[src/rtl/mtc_rx_decoder.sv]
// Receive side of the MTC->SL interface: per-link FIFOs merged round-robin into one
// valid/ready stream, with per-procflag saturating counters and a drop counter.
module mtc_rx_decoder #(
    parameter int unsigned N_LINKS                  = 3,
    parameter int unsigned FIFO_DEPTH               = 8,
    parameter int unsigned CNT_WIDTH                = 16,
    parameter int unsigned MTC2SL_LEN               = 24,
    parameter int unsigned MTC2SL_MDT_PROCFLAGS_LSB = 8,
    parameter int unsigned MTC2SL_MDT_PROCFLAGS_MSB = 11,
    localparam int unsigned LW = (N_LINKS > 1) ? $clog2(N_LINKS) : 1
) (
    input  logic                                   clock,
    input  logic                                   rst,
    input  logic [N_LINKS-1:0][MTC2SL_LEN-1:0]     mtc_in,
    output logic [MTC2SL_LEN-2:0]                  out_data,
    output logic [LW-1:0]                          out_link,
    output logic [3:0]                             out_procflags,
    output logic                                   out_valid,
    input  logic                                   out_ready,
    input  logic [3:0]                             cnt_sel,
    output logic [CNT_WIDTH-1:0]                   cnt_value,
    output logic [CNT_WIDTH-1:0]                   drop_count,
    output logic                                   overflow,
    input  logic                                   cnt_clr
);
    localparam int unsigned PW = MTC2SL_LEN - 1;
    localparam int unsigned AW = (FIFO_DEPTH > 1) ? $clog2(FIFO_DEPTH) : 1;
    localparam int unsigned DW = $clog2(N_LINKS + 1);
    localparam logic [CNT_WIDTH-1:0] CNT_MAX = '1;

    logic [PW-1:0]        mem_q [N_LINKS][FIFO_DEPTH];
    logic [PW-1:0]        mem_d [N_LINKS][FIFO_DEPTH];
    logic [AW-1:0]        wr_q [N_LINKS], wr_d [N_LINKS];
    logic [AW-1:0]        rd_q [N_LINKS], rd_d [N_LINKS];
    logic [AW:0]          occ_q [N_LINKS], occ_d [N_LINKS];
    logic [LW-1:0]        rr_q, rr_d;
    logic                 valid_q, valid_d;
    logic [PW-1:0]        data_q, data_d;
    logic [LW-1:0]        link_q, link_d;
    logic [3:0]           pf_q, pf_d;
    logic [CNT_WIDTH-1:0] ctr_q [16], ctr_d [16];
    logic [CNT_WIDTH-1:0] cnt_value_q, cnt_value_d;
    logic [CNT_WIDTH-1:0] drop_q, drop_d;
    logic                 ovf_q, ovf_d;

    logic                 hs, ld, found;
    logic [LW-1:0]        gnt;
    logic                 push [N_LINKS];
    logic                 pop [N_LINKS];
    logic [DW-1:0]        ndrop;
    logic [CNT_WIDTH:0]   drop_sum;

    // Round-robin arbiter over registered occupancy, starting at rr_q
    always_comb begin
        int unsigned idx;
        idx   = 0;
        found = 1'b0;
        gnt   = '0;
        for (int unsigned k = 0; k < N_LINKS; k++) begin
            idx = (32'(rr_q) + k) % N_LINKS;
            if (!found && occ_q[idx] != '0) begin
                found = 1'b1;
                gnt   = LW'(idx);
            end
        end
    end

    // FIFO capture, output stage load and statistics
    always_comb begin
        mem_d       = mem_q;
        wr_d        = wr_q;
        rd_d        = rd_q;
        occ_d       = occ_q;
        rr_d        = rr_q;
        valid_d     = valid_q;
        data_d      = data_q;
        link_d      = link_q;
        pf_d        = pf_q;
        ctr_d       = ctr_q;
        drop_d      = drop_q;
        ovf_d       = ovf_q;
        cnt_value_d = ctr_q[cnt_sel];
        hs          = valid_q & out_ready;
        ld          = ~valid_q | out_ready;
        ndrop       = '0;

        for (int i = 0; i < N_LINKS; i++) begin
            push[i] = 1'b0;
            pop[i]  = ld && found && (gnt == LW'(i));
            if (mtc_in[i][MTC2SL_LEN-1]) begin
                // A same-cycle pop never makes room for a push
                if (occ_q[i] == (AW+1)'(FIFO_DEPTH)) ndrop = ndrop + DW'(1);
                else                                   push[i] = 1'b1;
            end
            if (push[i]) begin
                mem_d[i][wr_q[i]] = mtc_in[i][PW-1:0];
                wr_d[i]           = wr_q[i] + 1'b1;
            end
            if (pop[i]) rd_d[i] = rd_q[i] + 1'b1;
            if (push[i] && !pop[i])      occ_d[i] = occ_q[i] + 1'b1;
            else if (pop[i] && !push[i]) occ_d[i] = occ_q[i] - 1'b1;
        end

        if (ld) begin
            valid_d = found;
            if (found) begin
                data_d = mem_q[gnt][rd_q[gnt]];
                link_d = gnt;
                pf_d   = mem_q[gnt][rd_q[gnt]][MTC2SL_MDT_PROCFLAGS_MSB:MTC2SL_MDT_PROCFLAGS_LSB];
                rr_d   = (gnt == LW'(N_LINKS - 1)) ? '0 : gnt + 1'b1;
            end
        end

        drop_sum = {1'b0, drop_q} + (CNT_WIDTH+1)'(ndrop);
        if (cnt_clr) begin
            for (int c = 0; c < 16; c++) ctr_d[c] = '0;
            drop_d = '0;
            ovf_d  = 1'b0;
        end else begin
            if (hs && ctr_q[pf_q] != CNT_MAX) ctr_d[pf_q] = ctr_q[pf_q] + 1'b1;
            drop_d = drop_sum[CNT_WIDTH] ? CNT_MAX : drop_sum[CNT_WIDTH-1:0];
            if (ndrop != '0) ovf_d = 1'b1;
        end
    end

    always_ff @(posedge clock) begin
        mem_q <= mem_d;
    end

    always_ff @(posedge clock) begin
        if (rst) begin
            wr_q        <= '{default: '0};
            rd_q        <= '{default: '0};
            occ_q       <= '{default: '0};
            rr_q        <= '0;
            valid_q     <= 1'b0;
            data_q      <= '0;
            link_q      <= '0;
            pf_q        <= '0;
            ctr_q       <= '{default: '0};
            cnt_value_q <= '0;
            drop_q      <= '0;
            ovf_q       <= 1'b0;
        end else begin
            wr_q        <= wr_d;
            rd_q        <= rd_d;
            occ_q       <= occ_d;
            rr_q        <= rr_d;
            valid_q     <= valid_d;
            data_q      <= data_d;
            link_q      <= link_d;
            pf_q        <= pf_d;
            ctr_q       <= ctr_d;
            cnt_value_q <= cnt_value_d;
            drop_q      <= drop_d;
            ovf_q       <= ovf_d;
        end
    end

    assign out_valid     = valid_q;
    assign out_data      = data_q;
    assign out_link      = link_q;
    assign out_procflags = pf_q;
    assign cnt_value     = cnt_value_q;
    assign drop_count    = drop_q;
    assign overflow      = ovf_q;

endmodule

[config.mk]
export PLATFORM = ihp-sg13g2
export DESIGN_NAME = mtc_rx_decoder
export DESIGN_NICKNAME = d
export VERILOG_FILES = /design/src/rtl/mtc_rx_decoder.sv
export SDC_FILE = /design/constraint.sdc
export NUM_CORES = 1
export LEC_CHECK = 0
export BUFFER_PORTS_ARGS = -buffer_cell sg13g2_buf_2
export CAP_MARGIN = 10
export CORE_UTILIZATION = 53
export CTS_BUF_LIST = sg13g2_buf_8
export CTS_CLUSTER_SIZE = 4
export DETAILED_ROUTE_END_ITERATION = 10
export HOLD_SLACK_MARGIN = 0.03
export PLACE_DENSITY = 0.72
export SYNTH_ARGS = -nofsm -noshare
export SYNTH_HDL_FRONTEND = slang
export SYNTH_SLANG_ARGS = --single-unit
[constraint.sdc]
create_clock -name clock -period 2.4 [get_ports clock]
set_input_delay 0.48 -clock clock [delete_from_list [all_inputs] [get_ports clock]]
set_output_delay 0.48 -clock clock [all_outputs]
set_load 0.02 [all_outputs]
## Word level (Yosys, flattened, before mapping)

Index checks and enable logic that the tools add are counted.

- Eq/ne operators: 6
- $lt $le $gt $ge: 14
- Bitwise operators: 13
- Divide/modulo/power cells: 3
- Multiplexer cells: 62
- Multiply operators: 0
- $add $sub $neg: 19
- Shift operators: 0
- Reductions and logical operators: 35

Operator list:

| operator | count |
|---|---|
| 184-bit bitwise mux | 3 |
| 184-bit binary-select mux with 2-bit select | 1 |
| 184-bit two-way mux | 2 |
| 256-bit bitwise mux | 1 |
| 23-bit demux with 3-bit select | 3 |
| 16-bit binary-select mux with 4-bit select | 2 |
| 23-bit two-way mux | 5 |
| 33-bit by 3-bit greater-or-equal comparator with 1-bit output, second input constant | 3 |
| 32-bit inverter with 33-bit output | 3 |
| 16-bit two-way mux | 6 |
| 23-bit binary-select mux with 3-bit select | 1 |
| 16-bit demux with 4-bit select | 1 |
| 32-bit by 2-bit remainder unit with 32-bit output, second input constant | 2 |
| 4-bit two-way mux | 12 |
| 2-bit by 2-bit remainder unit with 32-bit output, second input constant | 1 |
| 4-bit binary-select mux with 2-bit select | 3 |
| 3-bit by 1-bit adder with 3-bit output, second input constant | 6 |
| 16-bit by 2-bit adder with 17-bit output | 1 |
| 1-bit logical AND | 17 |
| 16-bit by 1-bit adder with 16-bit output, second input constant | 1 |
| 4-bit greater-or-equal comparator, second input constant | 4 |
| 2-bit two-way mux | 8 |
| 16-bit != test, second input constant | 1 |
| 3-bit inverter with 4-bit output | 4 |
| other kinds (26) | 61 |

- Flip-flop bits (word level): 903
- Output and inout port bits: 63
- Memories: 0
- ROM bits: 0
- RAM bits: 0
- Bits in latches: 0

## Logic depth before layout (Yosys ltp)

Gate-level depths: netlist of the first run.

- Word-level depth: 21
- Mapped depth: 16

## Worst setup path before layout of the first run

OpenSTA, ideal clock, no wires.

- Path type: reg2reg
- Start: register out_data[8] (netlist name)
- End: register ctr_q[207] (netlist name)
- Required time: 2.262 ns
- Slack: 0.350 ns
- Cell stages (with the launch flop): 14
- Path buffers: 8
- Period minus slack after synthesis: 2.050 ns
- Arrival: 1.912 ns
- Path through: dfrbpq_1 -> buf_16 -> buf_16 -> buf_4 -> buf_2 -> mux4_1 -> mux4_1 -> nand3_1 -> buf_4 -> buf_16 -> nand3_1 -> buf_8 -> buf_16 -> a221oi_1

RTL lines:

| what | line | text |
|---|---|---|
| end signal, assigned | 153 | `ctr_q <= ctr_d;` |
| end, declared | 41 | `logic [CNT_WIDTH-1:0] ctr_q [16], ctr_d [16];` |

## Final worst setup path of the first run

- Start: register occ_q[11] (netlist name)
- End: register data_q[20] (netlist: out_data[20])

- Cells in the longest elaborated chain, start to end: 19

Ends and longest elaborated chain:

| what | line | text |
|---|---|---|
| start, declared | 35 | `logic [AW:0] occ_q [N_LINKS], occ_d [N_LINKS];` |
| start signal, assigned | 134 | `occ_q <= '{default: '0};` |
| start signal, assigned | 147 | `occ_q <= occ_d;` |
| 4-bit binary-select mux with 2-bit select | 61 | `if (!found && occ_q[idx] != '0) begin` |
| 4-bit two-way mux (implied by the code) (2 in series) | 61 |  |
| 4-bit nonzero test | 61 |  |
| 1-bit two-way mux | 61 |  |
| 1-bit logical NOT | 61 |  |
| 1-bit logical AND | 61 |  |
| 1-bit two-way mux | 61 |  |
| 1-bit logical NOT | 61 |  |
| 1-bit logical AND | 61 |  |
| 2-bit two-way mux | 61 |  |
| 2-bit inverter with 3-bit output (implied by the code) | 107 | `data_d = mem_q[gnt][rd_q[gnt]];` |
| 3-bit binary-select mux with 2-bit select | 107 |  |
| 3-bit two-way mux (implied by the code) (2 in series) | 107 |  |
| 3-bit inverter with 4-bit output (implied by the code) | 107 |  |
| 23-bit binary-select mux with 3-bit select | 107 |  |
| 23-bit two-way mux (2 in series) | - |  |
| end signal, assigned | 150 | `data_q <= data_d;` |
| end, declared | 38 | `logic [PW-1:0] data_q, data_d;` |

Parallel ways exist; a longest one is shown, timed or not. The select of a mux whose other input is x is not followed.
A chain may end at the register's enable or synchronous reset.

==> results of run 1 <==
worst register-to-register path: stages (launching register included):
cell and delay (ns):
dfrbpq_1 0.17, or4_1 0.22, buf_2 0.10, a221oi_1 0.27, buf_2 0.20, buf_8 0.10
buf_4 0.11, buf_2 0.15, buf_1 0.12, buf_2 0.13, nand2b_1 0.09, o21ai_1 0.05
a221oi_1 0.15, a221oi_1 0.17, a221oi_1 0.11, nand2b_1 0.10
what timing repair did:
action / 4_1_cts / 5_1_grt
setup buffers: 27 / 28
setup endpoints to repair: 27 / 230
resized for setup: 13 / 76
hold buffers: 0 / 0
hold endpoints to repair: 0 / 0
pin swaps: 8 / 20
through the flow:
step | power, W | hold WS (ns) | area (sq um)
floorplan | 0.0342 | 0.275 | 91600
global placement | 0.0383 | 0.289 | 92300
detailed placement | 0.0385 | 0.297 | 92300
CTS | 0.0540 | 0.210 | 101000
global route | 0.0566 | 0.200 | 101000
finish | 0.0547 | 0.275 | 101000
metal layers:
metal | up-vias | global-route usage | routed length [microns]
Metal2 | 16400 | 0.300 | 95300
Metal1 | 17500 | - | -
Metal5 | - | 0 | 124
Metal3 | 1122 | 0.210 | 85800
Metal4 | 20 | 0.00439 | 8380
power by group through the flow:
stage	clock network [W]	logic, W	registers [W]
finish	0.0155	0.0149	0.0243
global route	0.0161	0.0160	0.0245
CTS	0.0154	0.0143	0.0243
detailed placement	0	0.0141	0.0245
global placement	0	0.0139	0.0244
floorplan	0	0.0101	0.0241
cells in the final DEF, fill, tap and decap left out, types with 9 or more instances in the layout:
master	instances
tiehi	898
dfrbpq_1	894
mux2_1	622
buf_1	428
buf_8	380
o21ai_1	351
nor2_1	299
buf_2	276
nand3_1	238
nand2_1	222
mux4_1	158
nor3_1	148
nand3b_1	113
a221oi_1	99
nand2b_1	69
buf_4	54
inv_1	41
a21oi_1	36
nor3_2	35
xnor2_1	35
a21o_1	27
nor2b_1	24
and3_1	21
and2_1	19
a22oi_1	15
xor2_1	14
nand4_1	12
or4_1	9
sequential cells by signal, summed over array words and instances, names as in the netlist:
register / count
ctr_q: 256
wr_q: 9
occ_q: 12
mem_q: 552
cnt_value: 16
drop_count: 16
out_data: 23
overflow: 1
rr_q: 1
rd_q: 9
out_link: 2
out_valid: 1
worst paths after layout:
path / startpoint / end / slack (ns) / cells after the start
worst max-delay path: occ_q[11] / out_data[20] / 0.05 / 15
worst min-delay path: mtc_in[55] / mem_q[30] / 0.27 / 2
worst max register to register: occ_q[11] / out_data[20] / 0.05 / 15
worst min register to register: ctr_q[37] / ctr_q[37] / 0.30 / 2
final cells by class:
| type | instances | area, sq um | area share |
|---|---|---|---|
| Clock inverter | 1 | 7.26 | 0.0000718 |
| Sequential cell | 898 | 44000 | 0.436 |
| Clock buffer | 337 | 7950 | 0.0787 |
| Tie cell | 898 | 6520 | 0.0645 |
| Timing Repair Buffer | 801 | 7410 | 0.0733 |
| Multi-Input combinational cell | 2613 | 34900 | 0.345 |
| Inverter | 43 | 241 | 0.00239 |
logic make-up after synthesis:
logic type,count (synthesis),synth area share
and+or+nand+nor,1255,0.133
DFF,898,0.517
muxes,780,0.203
buffers and inverters,576,0.0734
AOI/OAI and AO/OA,529,0.0642
xor gates and xnor gates,49,0.00836
other,1,0.0000853
==> run summary, run 1 <==
## Run status
* finished with violations — result of the run
* fanout limit — failing checks

## Job
* 0 — number of max-cap violations

## STA
* 1 — max-fanout violation count
* 426 MHz — Max Clock Freq
* 0 — Setup Viol. Count Final
* 2.35 ns — minimum clock period after layout
* 0.600 ns — Slew @ Worst Pin
* 0.761 — relative slew slack
* 0 ns — final-layout setup total negative slack
* 0 — number of pins exceeding their max-slew limit in the final report
* 0 — hold violation count in the final report
* true — RSZ-0062 raised after global routing
* 0.0505 ns — final critical-path setup slack
* 0.979 — Final Cycle Share
* 0.0159 ns — clock tree skew after final layout

## Placement
* -0.152 ns — worst setup slack before clock tree synthesis
* 142 — buffers added on ports
* 0.502 — placer congestion estimate
* 5204 — placed instance count
* 146 mm — total half-perimeter wirelength after legalization and detailed placement

## CTS
* 0.03 ns — Clk pin slew, worst setup/hold paths
* 4 — buffer levels on the longest clock path
* 898 — CTS sink count
* 306 — cts bufs inserted
* 6 — deepest level of the CTS H-tree
* built — TritonCTS clock tree
* buf_8 — root buffer selected by CTS
* 0.47 ns — clock insertion delay at the later pin of the skew report

## Route
* 190 mm — Final Routed Wirelength
* 6.26 — via count normalized by instance count
* 2221 — Iter 0 DRT Violations
* 35000 — vias
* 0 — count of nets left with antenna violations after detail routing
* 5 — router iterations before antenna repair
* 0 — number of DRC violations after detailed routing
* 33.9 microns — post-detailed-route wirelength per cell

## Critical path
* 2.75 ns — critical path data required time
* 8 — CP Max Fanout
* a221oi_1 — slowest cell on the critical path
* flip-flop — startpoint kind of the worst setup timing path
* or4_1 -> buf_2 -> a221oi_1 -> buf_2 -> buf_8 -> buf_4 -> buf_2 -> buf_1 -> buf_2 -> nand2b_1 -> o21ai_1 -> a221oi_1 -> a221oi_1 -> a221oi_1 -> nand2b_1 — cells along the critical path
* 7 — WP buf/inv
* flip-flop — sort of element at the end of the critical path
* 0.27 ns — worst stage delay on the critical path
* 2.70 ns — crit path DAT
* buffers and inverters — gate family responsible for the most delay along the worst path
* flip-flop to flip-flop — startpoint-to-endpoint class of the critical path

## Synth
* 898 x dfrbpq_1, 622 x mux2_1, 351 x o21ai_1, 319 x buf_1, 306 x nor2_1 — synth cell count leaders
* dfrbpq_1 — Post-synth top flop
* 85000 sq um — synthesized cell area
* 0.517 — fraction of synthesized cell area taken by the top area cell type
* 898 — number of synthesized register bits
* 0.517 — proportion of synthesized chip area in sequential cells
* dfrbpq_1 — largest area contributor in the synthesized netlist
* 1 — warning count from the yosys run
* dfrbpq_1 — most used standard cell by instance count after synthesis
* dfrbpq_1 52%, mux2_1 13%, mux4_1 7.1% — leading cell types by total area after synthesis
* 4088 — Synth Instances
* 20.8 sq um — mean instance size in the synthesized netlist
* 36 — number of unique standard cell types used by synthesis

## Power
* 0.0402 W — internal cell power
* 0.0204 V — maximum vdd ir drop
* 0.0145 W — total net switching power
* 0.445 — sequential cell fraction of total power
* 0.272 — Logic pwr share
* 4290 nW — standby leakage power
* 541 nW/um^2 — Cell Pwr Density
* 0.265 — proportion of total power due to net switching
* 0.283 — clock network fraction of total power

## Floorplan
* 0 — number of tapcells
* 436 microns — die width
* 190000 sq um — total die area
* 105 — std cell rows
* 159000 sq um — Core Box Area
* 436 microns — die outline height
* 143 — I/O Pins
* 0.536 — Initial Utilization

## Layout
* 5591 — count of placed standard cells in the final layout, fillers left out
* 0.139 — share of cells above drive strength 1
* 5641 — Net count, final
* 18.8% — area growth from synthesis to final layout
* 0.637 — final design utilization
* 7528 — count of filler cells inserted in the layout
* 0 — number of inserted diodes

## Worst hold path
* input pin to flip-flop — path category of the worst min-delay check

## GRT
* 277 mm — global-route wire length before repair
* 35800 — number of global-route vias before repair
* 1 — initial antenna violation count
* 0 — GRT overflow
* 0.127 — global-route usage over all layers
* 17 — maximum number of pins on one net before global-route repair

Note: power is estimated with default switching activity, not from simulation.
==> inputs of run 2 (changes only) <==
CORE_ASPECT_RATIO = 0.75   (was unset)
==> run 2 against run 1 <==
Against the previous run:
- the run still ends with fanout limit unresolved
- sequential share of layout area decreased by 0.39 points
- clock power hardly changed
- utilization is 0.45 points higher
- wire length grew 4.6%
- clock skew increased by 0.0019 ns
- critical path type unchanged
- largest power group unchanged
==> run summary, run 2 (synthesis results as in run 1) <==
## Placement
* -0.128 ns — worst setup slack before clock tree synthesis
* 142 — buffers added on ports
* 0.535 — placer congestion estimate
* 154 mm — total half-perimeter wirelength after legalization and detailed placement

## Route
* 2135 — Iter 0 DRT Violations
* 5.75 mm — Routed Metal4 length
* 83.8 mm — detailed-routing wirelength on Metal2
* 0 — count of nets left with antenna violations after detail routing
* 108 mm — Metal3 wire length
* 35.3 microns — post-detailed-route wirelength per cell
* 6.14 — via count normalized by instance count
* 34500 — vias
* 7 — router iterations before antenna repair
* Metal5 — uppermost metal layer occupied by signal nets
* 0 — number of DRC violations after detailed routing
* 198 mm — Final Routed Wirelength

## Layout
* 7390 — count of filler cells inserted in the layout
* mem_q — register with the highest flop count
* 0 — number of inserted diodes
* 552 — flip-flop count of the largest register after layout
* 0.147 — share of cells above drive strength 1
* 34900 sq um — area used by multi-input combinational logic
* 898 x tiehi, 896 x dfrbpq_1, 622 x mux2_1 — top library cells by usage in the layout, fill and taps aside
* 5670 — Net count, final
* 0.641 — final design utilization
* tiehi — commonest non-fill, non-tap cell in the layout
* 19.8% — area growth from synthesis to final layout
* 44000 sq um — storage element area

## Worst hold path
* rst — hold path start
* 2 — Hold Path Depth
* input pin to flip-flop — path category of the worst min-delay check
* cnt_value[10] — hold-critical path endpoint

## STA
* 0.559 ns — Slew @ Worst Pin
* 0.0178 ns — clock tree skew after final layout
* 2.33 ns — minimum clock period after layout
* 1 — max-fanout violation count
* 0.0701 ns — final critical-path setup slack
* 429 MHz — Max Clock Freq
* true — RSZ-0062 raised after global routing
* 0 — Setup Viol. Count Final
* 0 — hold violation count in the final report
* 0.971 — Final Cycle Share
* 0 — number of pins exceeding their max-slew limit in the final report
* 0.777 — relative slew slack
* 0.270 ns — final hold slack

## GRT
* 17 — maximum number of pins on one net before global-route repair
* 2 — initial antenna violation count
* 36900 — number of global-route vias before repair
* 0.131 — global-route usage over all layers
* 0 — GRT overflow
* 288 mm — global-route wire length before repair

## Critical path
* or4_1 — slowest cell on the critical path
* flip-flop — startpoint kind of the worst setup timing path
* 2.73 ns — critical path data required time
* 7 — CP Max Fanout
* flip-flop — sort of element at the end of the critical path
* 2.66 ns — crit path DAT
* flip-flop to flip-flop — startpoint-to-endpoint class of the critical path
* occ_q[8] — critical register-to-register path startpoint
* 0.07 ns — setup slack, reg-to-reg
* out_data[8] — endpoint of the lowest-slack register-to-register path
* 11 — logic depth of the worst register-to-register path
* 0.30 ns — worst stage delay on the critical path
* or4_1 -> a221oi_1 -> a221oi_1 -> buf_8 -> and2_2 -> buf_8 -> buf_2 -> o21ai_1 -> a221oi_1 -> o21ai_1 -> o21ai_1 — cells along the critical path

## Floorplan
* 0.535 — Initial Utilization
* 190000 sq um — total die area
* 0 — number of tapcells
* 382 microns — die outline height
* 159000 sq um — Core Box Area
* 91 — std cell rows
* 143 — I/O Pins
* 498 microns — die width

## Run status
* finished with violations — result of the run
* fanout limit — failing checks

## CTS
* 0.03 ns — Clk pin slew, worst setup/hold paths
* 898 — CTS sink count
* 4 — buffer levels on the longest clock path
* 306 — cts bufs inserted
* built — TritonCTS clock tree
* 6 — deepest level of the CTS H-tree
* buf_8 — root buffer selected by CTS
* 0.47 ns — clock insertion delay at the later pin of the skew report

## Power
* 0.276 — proportion of total power due to net switching
* 0.0406 W — internal cell power
* 4290 nW — standby leakage power
* 0.0154 W — total net switching power
* 0.276 — clock network fraction of total power
* 0.0560 W — total power draw
* 550 nW/um^2 — Cell Pwr Density
* 0.435 — sequential cell fraction of total power
* 0.289 — Logic pwr share
* 0.0129 V — maximum vdd ir drop

## Job
* 0 — number of max-cap violations

## run 2: critical path: cells and delay by family (launching register included)
kind / cells / cell delay [ns]
compound gates: 6 / 1.22
simple gates: 2 / 0.44
buf+inv: 3 / 0.35
flops: 1 / 0.18
## run 2: power groups by stage
stage	sequential [W]	clock (W)	combinational, W
finish	0.0243	0.0155	0.0162
global route	0.0245	0.0161	0.0173
CTS	0.0243	0.0154	0.0156
detailed placement	0.0245	0	0.0155
global placement	0.0244	0	0.0153
floorplan	0.0241	0	0.0101
## run 2: layer usage
| layer | track usage | vias up |
|---|---|---|
| Metal5 | 0.00154 | - |
| Metal4 | 0.00440 | 53 |
| Metal3 | 0.262 | 842 |
| Metal2 | 0.255 | 16000 |
| Metal1 | - | 17600 |
## run 2: final cells by class
type                    instances  area share
repair buffers                830      0.0820
multi-input cells            2613       0.342
clock buffers                 337      0.0780
tie cells                     898      0.0639
clock inverters                 1   0.0000712
flip-flops and latches        898       0.432
inverters                      43     0.00237
## run 2: per-stage QoR
stage	cells	setup TNS (ns)	instance area, sq um
2_1_floorplan	4985	0	91600
3_3_place_gp	5251	-1.47	93400
3_5_place_dp	5251	-2.27	93400
4_1_cts	5595	0	101000
5_1_grt	5620	-0.259	102000
6_report	5620	0	102000
## run 2: what timing repair did
item,in CTS,in global routing
setup endpoints to repair,66,260
setup buffers,6,25
pin swaps,4,28
hold buffers,0,0
gates resized for setup,13,66
## run 2: how the worst max path moves through the flow
stage	startpoint	to	slack, ns
2_1_floorplan	out_data[8]	ctr_q[207]	0.35
3_3_place_gp	occ_q[4]	out_data[6]	-0.11
3_5_place_dp	out_data[8]	ctr_q[41]	-0.13
4_1_cts	occ_q[10]	out_data[20]	0.0004
5_1_grt	out_data[8]	ctr_q[236]	-0.04
6_report	occ_q[8]	out_data[8]	0.07
==> inputs of run 3 (changes only) <==
ABC_AREA = 1   (was unset)
==> run 3 against run 2 <==
Against the previous run:
- the flow finishes with violations (fanout limit, setup timing)
- critical endpoint is now ctr_q[209]
- clock-buffer cell count unchanged
- non-clock buffer count up 262
- wire length up 8.0%
- synthesized cell count up 43%
- cell count up 36%
- highest routed layer unchanged
- largest power group unchanged
- register-to-register slack worse by 0.45 ns
- utilization up 3.2 points
- sequential power up 5%
==> run summary, run 3 <==
## CTS
* 0 — Hold Buf Count CTS
* 0.02 ns — Clk pin slew, worst setup/hold paths
* 0.46 ns — clock insertion delay at the later pin of the skew report
* built — TritonCTS clock tree
* 306 — cts bufs inserted
* 4 — buffer levels on the longest clock path
* 898 — CTS sink count
* buf_8 — root buffer selected by CTS
* 6 — deepest level of the CTS H-tree

## Layout
* 0.192 — share of cells above drive strength 1
* mem_q — register with the highest flop count
* 8063 — count of filler cells inserted in the layout
* 948 x o21ai_1, 898 x tiehi, 894 x dfrbpq_1 — top library cells by usage in the layout, fill and taps aside
* 25.2% — area growth from synthesis to final layout
* 552 — flip-flop count of the largest register after layout
* 36800 sq um — area used by multi-input combinational logic
* 7702 — Net count, final
* 0 — number of inserted diodes
* 44000 sq um — storage element area
* 0.673 — final design utilization
* o21ai_1 — commonest non-fill, non-tap cell in the layout

## Route
* 44100 — vias
* 214 mm — Final Routed Wirelength
* 2394 — Iter 0 DRT Violations
* 28.0 microns — post-detailed-route wirelength per cell
* 5.76 — via count normalized by instance count
* 0 — number of DRC violations after detailed routing
* 0 — count of nets left with antenna violations after detail routing
* 5 — router iterations before antenna repair

## STA
* 0.564 ns — Slew @ Worst Pin
* 0.775 — relative slew slack
* 359 MHz — Max Clock Freq
* 1 — max-fanout violation count
* 262 — Setup Viol. Count Final
* 1.16 — Final Cycle Share
* 2.78 ns — minimum clock period after layout
* -78.66 ns — final-layout setup total negative slack
* -0.382 ns — final critical-path setup slack
* 0.0183 ns — clock tree skew after final layout
* 0 — hold violation count in the final report
* true — RSZ-0062 raised after global routing
* 0 — number of pins exceeding their max-slew limit in the final report

## Run status
* fanout limit, setup timing — failing checks
* finished with violations — result of the run

## Job
* 0 — number of max-cap violations

## Floorplan
* 0 — number of tapcells
* 92 — std cell rows
* 505 microns — die width
* 388 microns — die outline height
* 196000 sq um — total die area
* 0.538 — Initial Utilization
* 163000 sq um — Core Box Area
* 143 — I/O Pins

## Worst hold path
* mem_q[390] — hold-critical path endpoint
* 3 — Hold Path Depth
* input pin to flip-flop — path category of the worst min-delay check
* mtc_in[22] — hold path start

## Synth
* 1 — warning count from the yosys run
* dfrbpq_1 — Post-synth top flop
* 5835 — Synth Instances
* nand2_1 — most used standard cell by instance count after synthesis
* 87900 sq um — synthesized cell area
* 0.501 — proportion of synthesized chip area in sequential cells
* 1027 x nand2_1, 948 x o21ai_1, 898 x dfrbpq_1, 684 x nor2_1, 415 x a21oi_1 — synth cell count leaders
* 898 — number of synthesized register bits
* dfrbpq_1 50%, o21ai_1 9.8%, nand2_1 8.5% — leading cell types by total area after synthesis
* dfrbpq_1 — largest area contributor in the synthesized netlist
* 15.1 sq um — mean instance size in the synthesized netlist
* 0.501 — fraction of synthesized cell area taken by the top area cell type
* 37 — number of unique standard cell types used by synthesis

## Critical path
* 8 — CP Max Fanout
* -0.38 ns — setup slack, reg-to-reg
* 3.10 ns — crit path DAT
* flip-flop — sort of element at the end of the critical path
* flip-flop — startpoint kind of the worst setup timing path
* flip-flop to flip-flop — startpoint-to-endpoint class of the critical path
* out_data[8] — critical register-to-register path startpoint
* 24 — logic depth of the worst register-to-register path
* out_data[8] — Critical Path Start
* ctr_q[209] — endpoint of the lowest-slack register-to-register path
* 2.72 ns — critical path data required time

## GRT
* 0 — GRT overflow
* 0 — initial antenna violation count
* 17 — maximum number of pins on one net before global-route repair
* 0.137 — global-route usage over all layers
* 44100 — number of global-route vias before repair
* 317 mm — global-route wire length before repair

## Placement
* 142 — buffers added on ports
* 160 mm — total half-perimeter wirelength after legalization and detailed placement
* 0.516 — placer congestion estimate

## Power
* 0.0185 V — maximum vdd ir drop
* 570 nW/um^2 — Cell Pwr Density
* 4090 nW — standby leakage power

## run 3: cell types whose count changed after synthesis, moves of 114 or more
cell,previous run,this run
nand2_1,226,1027
mux2_1,622,1
o21ai_1,351,948
a21oi_1,37,415
nor2_1,306,684
inv_1,42,326
mux4_1,158,0
nor3_1,149,20
nand2b_2,0,120
nand2_2,0,114
## run 3: stage by stage
step / setup slack, ns / power [W] / instance area [sq um] / instances / hold WS, ns
after floorplan: -0.0369 / 0.0372 / 94500 / 6732 / 0.262
after global placement: -0.395 / 0.0446 / 98800 / 7236 / 0.275
after CTS: -0.392 / 0.0606 / 108000 / 7596 / 0.134
after detailed placement: -0.469 / 0.0451 / 98800 / 7239 / 0.279
after global routing: -0.584 / 0.0656 / 110000 / 7654 / 0.123
final: -0.382 / 0.0627 / 110000 / 7654 / 0.200
## run 3: timing repair
item / CTS / global route
endpoints found under the setup margin: 279 / 303
pin swaps: 12 / 115
resized for setup: 68 / 416
setup buffers: 17 / 65
## run 3: area by class of cell
cell class | count | area share
Timing Repair Buffer | 1092 | 0.118
Tie cell | 898 | 0.0592
Inverter | 333 | 0.0169
Clock inverter | 3 | 0.000165
Clock buffer | 337 | 0.0722
Multi-Input combinational cell | 4093 | 0.334
Sequential cell | 898 | 0.400
## run 3: worst max-delay path, cell delays in order, from the launching register on
cell and delay (ns):
dfrbpq_2 0.23, nor2_2 0.15, buf_8 0.13, nand2_2 0.04, o21ai_1 0.05, nor2_2 0.06
nor2_2 0.06, nor2_2 0.05, nand2_2 0.04, nand2_2 0.07, nor3_2 0.15, nand4_1 0.29
buf_4 0.16, nor3_2 0.08, nand4_1 0.15, nor3_2 0.15, nand3_1 0.12, buf_4 0.12
buf_8 0.08, nand4_1 0.08, buf_1 0.10, buf_2 0.08, buf_8 0.08, nor2_1 0.04
nor2_1 0.10
## run 3: worst max path at each step
stage,slack [ns],to,depth (start not counted)
CTS,-0.39,ctr_q[215],24
detailed placement,-0.47,ctr_q[98],22
floorplan,-0.04,ctr_q[108],25
global placement,-0.40,ctr_q[98],22
global route,-0.58,ctr_q[211],24
finish,-0.38,ctr_q[209],24
## run 3: routing by layer
metal	wire length (microns)	vias up	global-route usage
Metal5	386	-	0.000516
Metal4	8750	34	0.00245
Metal3	106000	1360	0.249
Metal2	98900	20200	0.300
Metal1	-	22500	-
## run 3: report_power, final
part / switching (W) / total (W) / internal, W
combinational: 0.0131 / 0.0218 / 0.00865
sequential: 0.00109 / 0.0255 / 0.0244
clock: 0.00521 / 0.0155 / 0.0103
## run 3: cells by family after synthesis
logic type / synth area share
AND/OR/NAND/NOR: 0.244
XOR/XNOR: 0.00446
flip-flops: 0.501
multiplexers: 0.000206
buffers and inverters: 0.0942
other: 0.0000826
AO/OA/AOI/OAI: 0.157
